File: config.mk
export PLATFORM = asap7
export DESIGN_NAME = imm_gen_pfx
export DESIGN_NICKNAME = d
export VERILOG_FILES = /design/src/rtl/imm_gen_pfx.sv
export SDC_FILE = /design/constraint.sdc
export NUM_CORES = 1
export LEC_CHECK = 0
export BUFFER_PORTS_ARGS = -buffer_cell BUFx4_ASAP7_75t_R
export CAP_MARGIN = 20
export CORE_MARGIN = 1.2
export CORE_UTILIZATION = 56
export CORNER = BC
export CTS_CLUSTER_SIZE = 14
export DETAILED_ROUTE_END_ITERATION = 10
export PLACE_DENSITY = 0.92
export SYNTH_ARGS = -nofsm -noshare
export SYNTH_HDL_FRONTEND = slang
export SYNTH_SLANG_ARGS = --single-unit
File: constraint.sdc
# times in ps, capacitances in fF
create_clock -name clk -period 230 [get_ports clk]
set_clock_uncertainty 20 [all_clocks]
set_input_delay 34.5 -clock clk [delete_from_list [all_inputs] [get_ports clk]]
set_output_delay 34.5 -clock clk [all_outputs]
set_load 5 [all_outputs]
File: src/rtl/imm_gen_pfx.sv
// Registered, valid/ready-streamed immediate generator with PFX prefix accumulation for 16-bit MISC-V words.
// Optional IMMGEN_ZEXT_EN adds in_zext to select zero-extension per beat.
module imm_gen_pfx #(
    parameter int XLEN      = 16,
    parameter int PFX_DEPTH = 1
) (
    input  logic            clk,
    input  logic            reset_n,
    input  logic            flush,
    input  logic            in_valid,
    output logic            in_ready,
    input  logic [15:0]     instruction,
`ifdef IMMGEN_ZEXT_EN
    input  logic            in_zext,
`endif
    output logic            out_valid,
    input  logic            out_ready,
    output logic [XLEN-1:0] imm,
    output logic            imm_prefixed,
    output logic            imm_err
);

    localparam int ACC_W  = 10 * PFX_DEPTH;
    localparam int CAT_W  = ACC_W + 10;
    localparam int WIDE_W = (CAT_W > XLEN) ? CAT_W : XLEN;
    localparam int CNT_W  = $clog2(PFX_DEPTH + 1);
    localparam int TW_W   = $clog2(CAT_W + 1);

    localparam logic [0:0] ST_IDLE = 1'b0;
    localparam logic [0:0] ST_PFX  = 1'b1;

    logic [0:0]       state_q, state_d;
    logic [ACC_W-1:0] acc_q, acc_d;
    logic [CNT_W-1:0] cnt_q, cnt_d;
    logic             ovf_q, ovf_d;
    logic             out_valid_q, out_valid_d;
    logic [XLEN-1:0]  imm_q, imm_d;
    logic             pfx_q, pfx_d;
    logic             err_q, err_d;

    logic [2:0]        opcode;
    logic              is_pfx;
    logic              accept;
    logic [9:0]        field;
    logic [3:0]        fw;
    logic [TW_W-1:0]   tw;
    logic [WIDE_W-1:0] cat;
    logic [WIDE_W-1:0] top_mask;
    logic              sign_bit;
    logic              sext_en;
    logic [XLEN-1:0]   ext_val;

    assign opcode   = instruction[2:0];
    assign is_pfx   = (opcode == 3'b000) && (instruction[5:3] == 3'b111);
    assign in_ready = !out_valid_q || out_ready;
    assign accept   = in_valid && in_ready;

    always_comb begin
        field = '0;
        fw    = 4'd0;
        case (opcode)
            3'b001:         begin field = {5'b0, instruction[13:9]};                     fw = 4'd5;  end
            3'b010, 3'b011: begin field = {3'b0, instruction[15:9]};                     fw = 4'd7;  end
            3'b100, 3'b101: begin field = {3'b0, instruction[15:12], instruction[5:3]};  fw = 4'd7;  end
            3'b110, 3'b111: begin field = instruction[15:6];                             fw = 4'd10; end
            default:        begin field = '0;                                            fw = 4'd0;  end
        endcase
    end

    // acc holds only valid payload bits (upper bits stay zero), so {acc,field} is a plain shift-or
    // and the sign bit sits at position tw-1 of the concatenation.
    always_comb begin
        tw       = TW_W'(cnt_q) * TW_W'(10) + TW_W'(fw);
        cat      = (WIDE_W'(acc_q) << fw) | WIDE_W'(field);
        top_mask = {WIDE_W{1'b1}} << tw;
        sign_bit = |(cat & (top_mask >> 1) & ~top_mask);
`ifdef IMMGEN_ZEXT_EN
        sext_en  = sign_bit && !in_zext;
`else
        sext_en  = sign_bit;
`endif
        ext_val  = cat[XLEN-1:0] | (sext_en ? top_mask[XLEN-1:0] : '0);
    end

    always_comb begin
        state_d     = state_q;
        acc_d       = acc_q;
        cnt_d       = cnt_q;
        ovf_d       = ovf_q;
        out_valid_d = out_valid_q;
        imm_d       = imm_q;
        pfx_d       = pfx_q;
        err_d       = err_q;
        if (out_valid_q && out_ready) begin
            out_valid_d = 1'b0;
        end
        if (flush) begin
            out_valid_d = 1'b0;
            state_d     = ST_IDLE;
            acc_d       = '0;
            cnt_d       = '0;
            ovf_d       = 1'b0;
        end else if (accept) begin
            if (is_pfx) begin
                if (cnt_q < CNT_W'(PFX_DEPTH)) begin
                    acc_d   = (acc_q << 10) | ACC_W'(instruction[15:6]);
                    cnt_d   = cnt_q + CNT_W'(1);
                    state_d = ST_PFX;
                end else begin
                    ovf_d = 1'b1;
                end
            end else begin
                out_valid_d = 1'b1;
                imm_d       = ext_val;
                pfx_d       = (state_q == ST_PFX);
                err_d       = ovf_q;
                state_d     = ST_IDLE;
                acc_d       = '0;
                cnt_d       = '0;
                ovf_d       = 1'b0;
            end
        end
    end

    always_ff @(posedge clk or negedge reset_n) begin
        if (!reset_n) begin
            state_q     <= ST_IDLE;
            acc_q       <= '0;
            cnt_q       <= '0;
            ovf_q       <= 1'b0;
            out_valid_q <= 1'b0;
            imm_q       <= '0;
            pfx_q       <= 1'b0;
            err_q       <= 1'b0;
        end else begin
            state_q     <= state_d;
            acc_q       <= acc_d;
            cnt_q       <= cnt_d;
            ovf_q       <= ovf_d;
            out_valid_q <= out_valid_d;
            imm_q       <= imm_d;
            pfx_q       <= pfx_d;
            err_q       <= err_d;
        end
    end

    assign out_valid    = out_valid_q;
    assign imm          = imm_q;
    assign imm_prefixed = pfx_q;
    assign imm_err      = err_q;

endmodule
Word level (Yosys, flattened, before mapping)
Cells that the tools add are included.

storage, ports and cells
  input port bits = 21
  RAM bits = 0
  logic and storage cells = 69
  bits in registers = 32
  memory bits (read-only) = 0
  latch bits = 0
  memories = 0

cells by class
  bitwise operators = 7
  magnitude comparators = 1
  divide/modulo/power cells = 0
  $mul = 1
  reductions and logical operators = 15
  add/sub/neg operators = 2
  equality and inequality tests = 10
  mux-type cells = 23
  shift-type cells = 2

operators with widths
  cell                   count
  $mux 10                4
  $pmux 10 s4            1
  $and 20x19->20         1
  $and 20x20->20         1
  $not 20->20            1
  $or 20x10->20          1
  $reduce_or 20->1       1
  $shl 10x4->20          1
  $shl 20x5->20 const A  1
  $mux 1                 16
  $mux 16                1
  $or 16x16->16          1
  $eq 3x3->1 const B     5
  $pmux 4 s3             1
  $eq 3x2->1 const B     2
  $reduce_or 2->1        3
  $add 5x4->5            1
  $mul 1x3->4 const B    1
  $reduce_and 2->1       2
  $reduce_or 4->1        1
  $eq 3x1->1 const B     1
  $logic_and 1x1->1      3
  $logic_not 3->1        1
  $ne 3x2->1 const B     1
  other kinds (8)        9

Logic depth before layout (Yosys ltp)
Gate-level depths: netlist of the first run.

  depth in word-level cells = 10
  depth in mapped cells = 7
  mapped depth without buffers = 5

Least setup slack after synthesis of the first run
Ideal clock, no wire load.

  path type = register to register
  start point = reg out_valid_q (netlist: out_valid)
  end point = reg imm_q[12] (netlist: imm[12])
  cell stages (with the launch flop) = 8
  required time = 195.2 ps
  arrival = 175.1 ps
  setup slack = 20.1 ps
  cell sequence = DFFASRHQNx1 OR2x2 BUFx3 NAND2x1 OR3x2 BUFx3 NAND2x1 OA31x2

on the way
  longest elaborated chain between the ends = 4

ends and longest elaborated chain
  item                        RTL line  text
  start, declared             36        logic out_valid_q, out_valid_d;
  start signal, assigned      140       out_valid_q <= out_valid_d;
  $logic_not 1->1             55        assign in_ready = !out_valid_q || out_ready;
  $logic_or 1x1->1            55
  net in_ready                11        output logic in_ready,
  $logic_and 1x1->1           56        assign accept = in_valid && in_ready;
  $reduce_and 3->1 (no line)  --
  end signal, assigned        141       imm_q <= imm_d;
  end, declared               37        logic [XLEN-1:0] imm_q, imm_d;

The timed path passes the listed nets, and every way through them passes these cells.
A chain may end at the register's enable or synchronous reset.

Worst setup path after layout of the first run
  start point = reg out_valid_q (netlist: out_valid)
  end point = reg err_q (netlist: imm_err)

on the way
  longest elaborated chain between the ends = 4

ends and longest elaborated chain
  item                        RTL line  text
  $logic_not 1->1             55
  $logic_or 1x1->1            55
  $logic_and 1x1->1           56
  $reduce_and 3->1 (no line)  --
  end signal, assigned        143       err_q <= err_d;
  end, declared               39        logic err_q, err_d;

Every way passes these cells.

==> results.ini, run 1 <==
[timing]
rsz0062_at_grt=false
worst_hold_slack_ps=4.739
period_share_pct=90.97
period_needed_ps=209.2
max_slew.worst_pin.slew_ps=89.18
setup_violations=0
max-slew-margin-rel_pct=72.13
fmax_ghz=4.779
slew_viol_final=0
hold_viol_final=0
tns_ps=0

[grt]
grt_pass1_vias=2237
grt_pass1_wl_mm=1.094
grt_usage_pct=8.822
grt_overflow=0
grt_max_degree=29

[routing]
wirelength_um=673
wire_per_inst_um=1.834
vias=2460
drtIter0Drc=50
drc=0
ant_nets=0
first_pass_iters=3
vias_per_cell=6.703

[pwr]
p_leak_nw=19.81
finalPower_mw=0.5637
ir_worst_vdd_uv=2900
power_density_nw_per_um2=14340

[setup_path]
cpMostUsedCell=NAND2x1
slowest_stage=DFFASRHQNx1
ff2ff_setup_slack_ps=21
worstSetupPathType=reg2reg
crit_chain=OR2x2, NAND2x1, NOR3x1, BUFx3, NAND2x1, OA21x2
cp_top_family=simple AND/OR/NAND/NOR gates
max_stage_delay_ps=46
cp-end-kind=flip-flop
cp.required_ps=237
crit_buf_inv=1
critPathLaunchType=flip-flop
arrival_ps=216
cp_max_fo=8

[die]
dieArea_um2=95.75
die_w_um=9.785
fp.coreArea_um2=51.18
core.rowCount=26
start_util_pct=59.69
die_h_um=9.785
ioPinCount=41

[job]
maxCapViolations=0

[place]
gp_congestion=0.5119
post-place-cells=343
io_buffer_count=40
dp_hpwl_um=501.4

[yosys]
ys.flop_type=DFFASRHQNx1
postSynthCellCount=222
synthArstFlopShare_pct=100.0
avgSynthCellArea_um2=0.1376
ys_seq_area_share_pct=39.71
ys_ff_latch=32
yosysUniqueCellTypes=33
synth_area_um2=30.55
yosys_warnings=1

[min_path]
hold_class=in2reg

[final_layout]
final_nets=336
layout_common_cells=BUFx4, INVx1, DFFASRHQNx1, TIEHIx1, NAND2x1
instances_no_fill=367
final_util_pct=76.81
final_common_cell=BUFx4
num_antenna_cells=0
num-fill-cells=260
syn2layout_area_growth_pct=28.69
layout-drive-gt1-share_pct=37.78

[clocking]
numClockSinks=32
htreeDepth=2
cts_tree=done
clk_latency_ps=38
post_cts_resized=0
hold_buffers=16
cts_root_buf=BUFx2
cts_buffer_depth=2
cts.clk_slew.worst_paths_ps=21
post-cts-setup-buffers=0
cts_buffers=5

[run_status]
status=complete, no violations

[registers in the layout (all words and copies together) (netlist names)]
| name | count |
|---|---|
| imm | 16 |
| acc_q | 10 |
| cnt_q | 1 |
| imm_err | 1 |
| imm_prefixed | 1 |
| out_valid | 1 |
| ovf_q | 1 |
| state_q | 1 |
[metrics by stage]
step | setup WS [ps] | instance area, um^2
final | 20.76 | 39.31
after global routing | 15.76 | 39.31
after CTS | 22.74 | 39.23
after detailed placement | 9.528 | 37.35
after global placement | 11.86 | 37.35
after floorplan | 20.14 | 31.90
[per-layer routing]
metal	vias up	share of wire (%)	GRT usage, %	wire length [um]
M6	0	0	0	0
M3	203	50	17.85	338
M1	928	-	-	-
M4	28	12	2.456	79
M7	-	0	0	0
M2	1301	34	19.53	227
M5	0	4.0	3.024	27
[power breakdown]
part / total [mW] / switching, mW / internal, mW / leakage (nW)
clock: 0.136 / 0.0682 / 0.0681 / 0.522
combinational: 0.228 / 0.118 / 0.110 / 15.7
sequential: 0.199 / 0.0140 / 0.185 / 3.58
[worst reg2reg max path, stage by stage, from the launching register on]
cell	delay (ps)
DFFASRHQNx1	46
OR2x2	24
NAND2x1	20
NOR3x1	34
BUFx3	29
NAND2x1	9
OA21x2	17
[kinds of logic (layout without fill, tap and decap cells)]
family / count (synthesis) / count (layout) / share of synthesized area, %
compound gates: 75 / 75 / 31.03
buf+inv: 54 / 116 / 10.50
flops: 32 / 32 / 39.71
other cells: 1 / 32 / 0.1432
simple gates: 60 / 60 / 18.62
[cells in the mapped netlist (3+ instances only)]
library cell | instances | share of area [%]
AND3x1 | 7 | 2.0
OA211x2 | 8 | 3.1
AO221x1 | 7 | 3.3
OR3x1 | 4 | 1.1
NOR2x1 | 5 | 1.4
BUFx6f | 4 | 1.9
OA21x2 | 11 | 3.7
AND2x2 | 6 | 1.7
OAI21x1 | 3 | 1.1
INVx1 | 38 | 5.4
AO21x1 | 17 | 4.9
NAND2x1 | 26 | 7.4
BUFx3 | 3 | 0.86
AO32x1 | 12 | 4.6
DFFASRHQNx1 | 32 | 40
OA31x2 | 10 | 7.2
BUFx2 | 8 | 1.9
[worst paths after layout]
check / from / endpoint / cells past startpoint
setup reg to reg: out_valid / imm_err / 6
min in group asynchronous: reset_n / imm[10] / 4
setup / recovery: out_valid / imm_err / 6
hold / removal: instruction[9] / acc_q[3] / 3
max in group asynchronous: reset_n / imm[4] / 5
hold reg to reg: imm[2] / imm[2] / 1
[layout make-up]
| type | count | area (um^2) | share of cell area, % |
|---|---|---|---|
| Clock buffer | 7 | 0.7144 | 1.818 |
| Tie cell | 32 | 1.400 | 3.561 |
| Sequential cell | 32 | 12.13 | 30.86 |
| Timing Repair Buffer | 71 | 6.721 | 17.10 |
| Inverter | 38 | 1.662 | 4.228 |
| Multi-Input combinational cell | 135 | 15.16 | 38.58 |
| Tap cell | 52 | 1.516 | 3.858 |
(Power assumes the default switching activity.)
==> inputs of run 2 (changes only) <==
--- a/config.mk
+++ b/config.mk
@@ -7,9 +7,9 @@
 export LEC_CHECK = 0
 export BUFFER_PORTS_ARGS = -buffer_cell BUFx4_ASAP7_75t_R
 export CAP_MARGIN = 20
-export CORE_MARGIN = 1.2
 export CORE_UTILIZATION = 56
 export CORNER = BC
+export CTS_BUF_LIST = BUFx2_ASAP7_75t_R
 export CTS_CLUSTER_SIZE = 14
 export DETAILED_ROUTE_END_ITERATION = 10
 export PLACE_DENSITY = 0.92
==> results.ini, run 2 (synthesis gave the netlist of run 1 again) <==
[run_status]
status=complete, no violations

[die]
start_util_pct=57.05  ; -2.6 points
ioPinCount=41  ; unchanged
core.rowCount=27  ; +3.8%
die_h_um=9.385  ; -4.1%
die_w_um=9.385  ; -4.1%
dieArea_um2=88.08  ; -8.0%
fp.coreArea_um2=53.54  ; +4.6%

[place]
post-place-cells=345  ; +0.58%
gp_congestion=0.4980  ; -2.7%
dp_hpwl_um=497.5  ; -0.78%
placed_area_um2=37.30  ; -0.16%
io_buffer_count=40  ; unchanged

[timing]
slew_viol_final=0  ; unchanged
max_slew.worst_pin.slew_ps=94.32  ; +5.137 ps
tns_ps=0  ; unchanged
fmax_ghz=4.719  ; -1.3%
period_share_pct=92.13  ; +1.2 points
rsz0062_at_grt=false
period_needed_ps=211.9  ; +2.675 ps
max-slew-margin-rel_pct=70.53  ; -1.6 points
hold_viol_final=0  ; unchanged
worst_hold_slack_ps=5.710  ; +0.9717 ps
setup_violations=0  ; unchanged

[clocking]
cts_root_buf=BUFx2
cts_tree=done
cts_buffer_depth=2  ; unchanged
hold_buffers=16  ; unchanged
cts_buffers=5  ; unchanged
cts.clk_slew.worst_paths_ps=23  ; about the same
post_cts_resized=0  ; unchanged
numClockSinks=32  ; unchanged
post-cts-setup-buffers=0  ; unchanged
htreeDepth=2  ; unchanged
clk_latency_ps=38  ; about the same

[setup_path]
r2r_cells=6  ; unchanged
worstSetupPathType=reg2reg
rr_endpoint=imm[14]
arrival_ps=216  ; about the same
reg2reg_from=out_valid
critPathLaunchType=flip-flop
cp.required_ps=234  ; -3 ps
ff2ff_setup_slack_ps=18  ; -3 ps
cp_max_fo=7  ; -1
cp-end-kind=flip-flop

[min_path]
hold_class=in2reg
hold_path_depth=3  ; unchanged
holdPathEnd=acc_q[0]
worstHoldStart=instruction[6]

[grt]
grt_overflow=0  ; unchanged
grt_max_degree=30  ; +3.4%
grt_usage_pct=9.622  ; +0.80 points
grt_pass1_vias=2292  ; +2.5%
grt_pass1_wl_mm=1.086  ; -0.73%

[routing]
vias=2437  ; -0.93%
wirelength_um=648  ; -3.7%
vias_per_cell=6.604  ; -1.5%
wire_per_inst_um=1.756  ; -4.2%
drtIter0Drc=90  ; +80%
first_pass_iters=4  ; +1
ant_nets=0  ; unchanged
drc=0  ; unchanged

[final_layout]
final_nets=336  ; unchanged
instances_no_fill=369  ; +0.54%
num_antenna_cells=0  ; unchanged
num-fill-cells=266  ; +2.3%
final_common_cell=BUFx4
layout_common_cells=BUFx4, INVx1, DFFASRHQNx1, TIEHIx1, NAND2x1
final_cell_area_um2=39.03  ; -0.70%
syn2layout_area_growth_pct=27.78
layout-drive-gt1-share_pct=37.78  ; unchanged
regArea_um2=12.13  ; unchanged
multiInputGateArea_um2=15.16  ; unchanged
largest_reg_flops=16  ; unchanged

[pwr]
p_leak_nw=19.37  ; -2.2%
finalPower_mw=0.5301  ; -6.0%
power_density_nw_per_um2=13580  ; -5.3%
ir_worst_vdd_uv=2896  ; -0.15%

[job]
maxCapViolations=0  ; unchanged

## run 2: cell count changes in the layout (fill, tap and decap cells not counted), sizes merged
cell	change
BUF	-1
INV	+1
## run 2: metal layers
| layer | global-route usage [%] | vias to the layer above | wire length (um) |
|---|---|---|---|
| M1 | - | 928 | - |
| M2 | 21.82 | 1284 | 221 |
| M3 | 19.65 | 198 | 330 |
| M4 | 2.655 | 27 | 72 |
| M5 | 2.678 | 0 | 23 |
| M6 | 0 | 0 | 0 |
| M7 | 0 | - | 0 |
## run 2: how the worst max path moves through the flow
| stage | from | end | slack [ps] | depth (start not counted) |
|---|---|---|---|---|
| 2_1_floorplan | out_valid | imm[12] | 20 | 7 |
| 3_3_place_gp | instruction[0] | imm[15] | 15 | 7 |
| 3_5_place_dp | instruction[0] | imm[14] | 13 | 7 |
| 4_1_cts | out_valid | imm[14] | 20 | 6 |
| 5_1_grt | out_valid | imm[14] | 13 | 6 |
| 6_report | out_valid | imm[14] | 18 | 6 |
## run 2: per-stage QoR
| stage | worst slack, ps | util, % |
|---|---|---|
| floorplan | 20.14 | - |
| global placement | 15.44 | 69.66 |
| detailed placement | 12.78 | 69.66 |
| CTS | 19.92 | 72.77 |
| global route | 12.69 | 72.90 |
| finish | 18.09 | 72.90 |
## run 2: layout make-up
| class | instances | area share [%] |
|---|---|---|
| Tap cell | 54 | 4.034 |
| Inverter | 38 | 4.258 |
| Tie cell | 32 | 3.586 |
| Multi-Input combinational cell | 135 | 38.85 |
| Clock buffer | 6 | 1.121 |
| Sequential cell | 32 | 31.08 |
| Clock inverter | 1 | 0.1494 |
| Timing Repair Buffer | 71 | 16.92 |
## run 2: power breakdown
| part | leakage (nW) | switching, mW | total (mW) | internal (mW) |
|---|---|---|---|---|
| logic | 15.5 | 0.118 | 0.227 | 0.109 |
| registers | 3.58 | 0.0137 | 0.199 | 0.185 |
| clock network | 0.294 | 0.0681 | 0.104 | 0.0362 |
| total | 19.4 | 0.200 | 0.530 | 0.330 |
## run 2: critical path, cell delays in order, from the launching register on
cell,delay [ps]
DFFASRHQNx1,45
OR2x2,22
NAND2x1,17
OR3x2,36
BUFx3,24
NAND2x1,10
OA31x2,22
